===== config.mk =====
export PLATFORM = ihp-sg13g2
export DESIGN_NAME = wb_stage
export DESIGN_NICKNAME = d
export VERILOG_FILES = /design/src/rtl/wb_stage.sv
export SDC_FILE = /design/constraint.sdc
export NUM_CORES = 1
export LEC_CHECK = 0
export ABC_AREA = 0
export BUFFER_PORTS_ARGS = -buffer_cell sg13g2_buf_4
export CORE_MARGIN = 18
export CORE_UTILIZATION = 30
export CTS_BUF_LIST = sg13g2_buf_4
export DETAILED_ROUTE_END_ITERATION = 10
export GPL_ROUTABILITY_DRIVEN = 0
export PLACE_DENSITY = 0.65
export RECOVER_POWER = 50
export SLEW_MARGIN = 30
export SYNTH_ARGS = -nofsm -noshare
export SYNTH_HDL_FRONTEND = slang
export SYNTH_SLANG_ARGS = --single-unit

===== constraint.sdc =====
create_clock -name clock -period 1.4 [get_ports clock]
set_input_delay 0.14 -clock clock [delete_from_list [all_inputs] [get_ports clock]]
set_output_delay 0.14 -clock clock [all_outputs]
set_load 0.005 [all_outputs]

===== src/rtl/wb_stage.sv =====
// Writeback stage: commits register writes, CP0 moves, exceptions, ERET and TLB ops,
// and raises the pipeline flush. A small FSM holds TLB instructions for the TLB latency.
package wb_stage_pkg;
    typedef struct packed {
        logic        valid;
        logic [31:0] program_count;
        logic        register_file_write_enabled;
        logic [3:0]  register_file_write_strobe;
        logic [4:0]  register_file_write_address;
        logic [31:0] final_result;
        logic        move_from_cp0;
        logic        move_to_cp0;
        logic [4:0]  cp0_register;
        logic [2:0]  cp0_select;
        logic        exception_valid;
        logic [4:0]  exception_code;
        logic        exception_in_delay_slot;
        logic        is_address_fault;
        logic [31:0] badvaddr;
        logic        eret_flush;
        logic        tlb_read;
        logic        tlb_write;
        logic        tlb_probe;
    } io_to_wb_bus_t;
endpackage

module wb_stage
    import wb_stage_pkg::*;
#(
    parameter logic [31:0] EXCEPTION_ENTRY  = 32'hBFC00380,
    parameter int          TLB_STALL_CYCLES = 1
) (
    input  logic          clock,
    input  logic          reset_n,
    input  io_to_wb_bus_t io_to_wb_bus,
    output logic          wb_allow_in,
    output logic [3:0]    rf_write_strobe,
    output logic [4:0]    rf_write_address,
    output logic [31:0]   rf_write_data,
    output logic          wb_to_id_back_pass_valid,
    output logic [4:0]    wb_to_id_back_pass_register,
    output logic [31:0]   wb_to_id_back_pass_data,
    output logic [7:0]    cp0_address,
    output logic          cp0_write_enable,
    output logic [31:0]   cp0_write_data,
    input  logic [31:0]   cp0_read_data,
    input  logic [31:0]   cp0_epc,
    output logic          exception_commit,
    output logic [4:0]    exception_code,
    output logic [31:0]   exception_pc,
    output logic          exception_in_delay_slot,
    output logic          exception_badvaddr_valid,
    output logic [31:0]   exception_badvaddr,
    output logic          eret_commit,
    output logic          tlb_read_enable,
    output logic          tlb_write_enable,
    output logic          tlb_probe_enable,
    output logic          flush_valid,
    output logic [31:0]   flush_target,
    output logic [31:0]   debug_wb_pc,
    output logic [3:0]    debug_wb_rf_write_strobe,
    output logic [4:0]    debug_wb_rf_write_number,
    output logic [31:0]   debug_wb_rf_write_data
);
    localparam logic [0:0] IDLE     = 1'b0;
    localparam logic [0:0] TLB_WAIT = 1'b1;
    localparam logic [1:0] LP_STALL = 2'(TLB_STALL_CYCLES);

    // The captured bus carries its own valid bit, which is the stage's wb_valid.
    io_to_wb_bus_t r_bus;
    logic [0:0]    r_state;
    logic [1:0]    r_cnt;

    logic        w_wb_valid, w_tlb_path, w_ready_go, w_commit;
    logic        w_rf_write, w_tlb_refetch;
    logic [31:0] w_result;

    assign w_wb_valid = r_bus.valid;
    // TLB ops carrying an exception skip the hold and commit as exceptions.
    assign w_tlb_path = w_wb_valid && !r_bus.exception_valid
                        && (r_bus.tlb_read || r_bus.tlb_write || r_bus.tlb_probe);
    assign w_ready_go = !w_tlb_path || (r_state == TLB_WAIT && r_cnt == LP_STALL);
    assign w_commit   = w_wb_valid && w_ready_go;

    assign w_rf_write = r_bus.register_file_write_enabled && !r_bus.exception_valid
                        && (r_bus.register_file_write_address != 5'd0);
    assign w_result   = r_bus.move_from_cp0 ? cp0_read_data : r_bus.final_result;

    assign rf_write_strobe  = (w_commit && w_rf_write) ? r_bus.register_file_write_strobe : 4'h0;
    assign rf_write_address = w_commit ? r_bus.register_file_write_address : 5'd0;
    assign rf_write_data    = w_commit ? w_result : 32'h0;

    assign wb_to_id_back_pass_valid    = w_wb_valid && w_rf_write;
    assign wb_to_id_back_pass_register = wb_to_id_back_pass_valid ? r_bus.register_file_write_address : 5'd0;
    assign wb_to_id_back_pass_data     = wb_to_id_back_pass_valid ? w_result : 32'h0;

    assign cp0_address      = {r_bus.cp0_register, r_bus.cp0_select};
    assign cp0_write_enable = w_commit && r_bus.move_to_cp0 && !r_bus.exception_valid;
    assign cp0_write_data   = cp0_write_enable ? r_bus.final_result : 32'h0;

    assign exception_commit         = w_commit && r_bus.exception_valid;
    assign exception_code           = exception_commit ? r_bus.exception_code : 5'd0;
    assign exception_pc             = exception_commit ? r_bus.program_count : 32'h0;
    assign exception_in_delay_slot  = exception_commit && r_bus.exception_in_delay_slot;
    assign exception_badvaddr_valid = exception_commit && r_bus.is_address_fault;
    assign exception_badvaddr       = exception_commit ? r_bus.badvaddr : 32'h0;

    assign eret_commit   = w_commit && r_bus.eret_flush && !r_bus.exception_valid;
    assign w_tlb_refetch = w_commit && w_tlb_path && (r_bus.tlb_write || r_bus.tlb_read);

    assign tlb_read_enable  = w_tlb_path && r_state == IDLE && r_bus.tlb_read;
    assign tlb_write_enable = w_tlb_path && r_state == IDLE && r_bus.tlb_write;
    assign tlb_probe_enable = w_tlb_path && r_state == IDLE && r_bus.tlb_probe;

    assign flush_valid  = exception_commit || eret_commit || w_tlb_refetch;
    assign flush_target = exception_commit ? EXCEPTION_ENTRY :
                          eret_commit      ? cp0_epc :
                          w_tlb_refetch    ? r_bus.program_count + 32'd4 : 32'h0;

    assign wb_allow_in = !w_wb_valid || (w_ready_go && !flush_valid);

    assign debug_wb_pc              = w_commit ? r_bus.program_count : 32'h0;
    assign debug_wb_rf_write_strobe = rf_write_strobe;
    assign debug_wb_rf_write_number = rf_write_address;
    assign debug_wb_rf_write_data   = rf_write_data;

    always_ff @(posedge clock or negedge reset_n) begin
        if (!reset_n) begin
            r_bus <= '0;
        end else if (flush_valid) begin
            r_bus.valid <= 1'b0;
        end else if (wb_allow_in) begin
            if (io_to_wb_bus.valid) r_bus <= io_to_wb_bus;
            else                    r_bus.valid <= 1'b0;
        end
    end

    always_ff @(posedge clock or negedge reset_n) begin
        if (!reset_n) begin
            r_state <= IDLE;
            r_cnt   <= 2'd0;
        end else if (r_state == IDLE) begin
            if (w_tlb_path) begin
                r_state <= TLB_WAIT;
                r_cnt   <= 2'd1;
            end
        end else if (w_commit) begin
            r_state <= IDLE;
            r_cnt   <= 2'd0;
        end else if (r_cnt != LP_STALL) begin
            r_cnt <= r_cnt + 2'd1;
        end
    end
endmodule


After elaboration in Yosys (flattened, before gate mapping)
Index checks and enable logic that the tools add are counted.
Word-level totals
  input bits: 195
  logic and storage cells: 90
  bits in writable memories: 0
  output and inout bits: 303
  memory bits (read-only): 0
  memories: 0
  register bits: 132
  bits in latches: 0
Cells by class
  $lt $le $gt $ge: 0
  bitwise logic cells: 2
  eq/ne operators: 3
  divide/modulo/power cells: 0
  shift-type cells: 0
  mux-type cells: 25
  add/subtract/negate cells: 2
  reduce and logical (&&, ||, !) cells: 37
  multipliers: 0
Operators by type and width (number)
  2-to-1 mux 32 bit: 10
  2-to-1 mux 129 bit: 1
  2-to-1 mux 128 bit: 1
  adder 32 x 3 -> 32 bit (second input constant): 1
  logical AND 1 bit: 22
  2-to-1 mux 5 bit: 3
  2-to-1 mux 2 bit: 4
  logical OR 1 bit: 6
  2-to-1 mux 1 bit: 5
  nonzero test 5 bit: 1
  zero test 1 bit: 4
  2-to-1 mux 4 bit: 1
  nonzero test 2 bit: 2
  inequality test 3 x 1 -> 1 bit (second input constant): 1
  AND reduction 3 bit: 1
  adder 2 x 1 -> 2 bit (second input constant): 1
  == test 2 x 1 -> 1 bit (second input constant): 1
  inequality test 2 x 1 -> 1 bit (second input constant): 1
  inverter 1 bit: 2
  AND reduction 2 bit: 1

Longest topological paths before layout
  depth after elaboration: 15
  gate-level depth with buffers: 10
  mapped depth without buffers: 5

Least setup slack after synthesis
OpenSTA, ideal clock, no wires.
  path type: reg-to-output
  start: register r_bus[98] (netlist bit)
  end: output port flush_target[26]
  cell stages (with the launch flop): 10
  path buffers: 4
  arrival: 1173 ps
  slack: 87 ps
  data required time: 1260 ps
  cell sequence: dfrbpq_1 > buf_16 > and4_1 > buf_8 > and4_1 > buf_2 > buf_8 > nand4_1 > xor2_1 > o21ai_1
Between the ends
  word-level cells in the longest chain between the ends: 4
Ends and longest elaborated chain
  start: declaration: line 70  | io_to_wb_bus_t r_bus;
  start signal: assignment: line 133  | if (io_to_wb_bus.valid) r_bus <= io_to_wb_bus;
  adder 32 x 3 -> 32 bit: line 118  | w_tlb_refetch ? r_bus.program_count + 32'd4 : 32'h0;
  2-to-1 mux 32 bit: line 118
  2-to-1 mux 32 bit: line 117  | eret_commit ? cp0_epc :
  2-to-1 mux 32 bit: line 116  | assign flush_target = exception_commit ? EXCEPTION_ENTRY :
  end: declaration: line 59  | output logic [31:0] flush_target,
Every way passes these cells.

Worst setup path after layout
  start: register r_bus[98] (netlist bit)
  end: output port flush_target[18]
The elaborated chain is that of the path after synthesis.

==> reports/metrics.cfg <==
[die]
die_w_um=257
ioPinCount=498
rows=58
tapCellCount=0
initial_core_util=0.303
fp.dieH_um=257
die_area_um2=66000
core-area_um2=48300

[synthesis]
yosys_warnings=1
synth-seq-cells=132
synth_cells=835
ys_types=28
synthFlopType=dfrbpq_1
syn_area_per_cell_um2=17.5
netlist_area_um2=14600
synth_nets=1030
ys_seq_area_frac=0.441

[timing]
slew_violations=0
drv_fanout=1
timing.fmax_ghz=0.583
fin_crit_sh=1.23
finalSetupViolations=252
holdWs_ns=0.203
skew_ns=0.0114
hold_violations=0
timing.slew.headroom=0.900
min_period_ns=1.72
tightest_slew_ns=0.251
rsz0062_at_grt=yes
finalWorstSetupSlack_ns=-0.316

[clock_tree]
cts_made_buffers=49
clk_path_buf_depth=3
clk_latency_ns=0.38
path_clk_slew_ns=0.04
cts.sinks=132
cts_tree=done
cts_max_level=5
cts_root_buf=buf_4

[finish]
n_antenna_cell=0
final_cell_mix=buf_4, and2_1, mux2_1
n_fill_cell=2369
final-instance-count-excl-fill=1581
area.growth.synth_to_final_pct=90.1
final_common_cell=buf_4
drive_gt1_frac=0.467
nets=1774

[route]
first_pass_iters=4
wl_metal2_um=30000
route.metal3.wl_um=23900
drt_wl_total_um=54800
drt_iter0_drc=480
drcViolationCount=0
via_per_inst=5.44
route.metal4.wl_um=865
ant_nets=0
routedWlPerCell_um=34.6
num_vias=8598

[hold_path]
hp-class=input port to register
holdPathStages=5

[run]
cap_viol_max_count=0

[grt]
antenna_found_initial=0
grtUsageTotal=0.102
grt_start_max_net_pins=17
grt_pass1_wl_um=75800
grt_pass1_vias=9233
grt_overflow=0

[critical_path]
end_kind=output pin
cp_max_fo=6
start_kind=register
cp.required_ns=1.26
critPathKind=register to output pin
critPathArrivalTime_ns=1.58
r2r_cells=10

[outcome]
violations=max-fanout violations, negative setup slack
outcome=finished, violations left

[power]
cellPowerDensity_nw_per_um2=913
power_leakage_nw=1670
irDropWorstVdd_v=0.0202

[placement]
port_buffers=497
place_hpwl_um=41300
place_inst=1351

-- flip-flops by register name, summed over array words and instances, names as in the netlist --
name / cells
r_cnt: 2
w_wb_valid: 1
cp0_address: 8
r_state: 1
r_bus: 120
-- power by group --
group | total [mW] | switching (mW) | internal, mW
sequential | 8.51 | 0.861 | 7.65
combinational | 14.6 | 5.18 | 9.41
clock | 2.31 | 1.03 | 1.28
-- Yosys cell counts, types with 6 or more instances --
cell type / n / area (um^2)
inv_1: 6 / 32.7
mux2_1: 160 / 2900
and2_1: 234 / 2120
nand4_1: 10 / 109
buf_4: 13 / 189
buf_8: 16 / 377
buf_2: 24 / 218
nand2_1: 29 / 210
o21ai_1: 32 / 290
xor2_1: 16 / 232
buf_1: 81 / 588
nor2_1: 8 / 58.1
a21oi_1: 19 / 172
xnor2_1: 13 / 189
nand3_1: 12 / 109
dfrbpq_1: 132 / 6470
-- path summary, 6_finish.rpt --
| path | startpoint | endpoint | slack [ns] |
|---|---|---|---|
| min in group asynchronous | reset_n | r_bus[95]$_DFFE_PN0P_ | 0.52 |
| hold / removal | io_to_wb_bus[128] | r_bus[52]$_DFFE_PN0P_ | 0.20 |
| hold reg to reg | r_bus[38]$_DFFE_PN0P_ | r_bus[38]$_DFFE_PN0P_ | 0.32 |
| setup reg to reg | r_bus[43]$_DFFE_PN0P_ | r_bus[41]$_DFFE_PN0P_ | 0.05 |
| setup / recovery | r_bus[98]$_DFFE_PN0P_ | flush_target[18] | -0.32 |
| max in group asynchronous | reset_n | r_bus[8]$_DFFE_PN0P_ | 0.37 |
-- routing by layer --
layer   part of all wire  vias up  GRT usage
Metal1                 -     4306          -
Metal2              0.55     4124      0.250
Metal3              0.44      166      0.165
Metal4             0.016        2    0.00151
Metal5           0.00016        -          0
-- critical path, cell delays in order (launching register included) --
cell and delay, ns:
dfrbpq_1 0.18, and4_1 0.20, and4_2 0.24, buf_1 0.13, nand3_1 0.11, xor2_1 0.13
o21ai_1 0.11, buf_4 0.11
-- area by class of cell --
class | instances | area [um^2] | area share
clock inverter | 4 | 21.8 | 0.000782
inverter | 6 | 34.5 | 0.00124
clock buffer | 49 | 711 | 0.0255
timing repair buffer | 828 | 13600 | 0.490
multi-input combinational | 562 | 6950 | 0.250
sequential | 132 | 6480 | 0.233
-- cells by family after synthesis --
group / count (synthesis) / share of synthesized area
simple gates: 320 / 0.200
mux: 160 / 0.198
buf+inv: 141 / 0.0990
flops: 132 / 0.441
compound gates: 53 / 0.0331
xor+xnor: 29 / 0.0287
-- per-stage QoR --
step	instance area (um^2)	util	power [mW]	setup TNS, ns	worst slack (ns)
4_1_cts	26400	0.547	23.7	-40.52	-0.320
5_1_grt	27800	0.576	26.7	-78.91	-0.438
3_5_place_dp	21800	0.452	19.1	0	0.00631
6_report	27800	0.576	25.4	-39.71	-0.316
3_3_place_gp	21800	0.452	19.0	0	0.0260
2_1_floorplan	14600	-	13.6	0	0.0869
-- repair_timing --
action,4_1_cts,5_1_grt
endpoints found under the hold margin,129,0
pin swaps,27,28
hold buffers,129,0
gates resized for setup,181,180
setup buffers,43,20
endpoints found under the setup margin,284,398
Note: power is estimated with default switching activity, not from simulation.
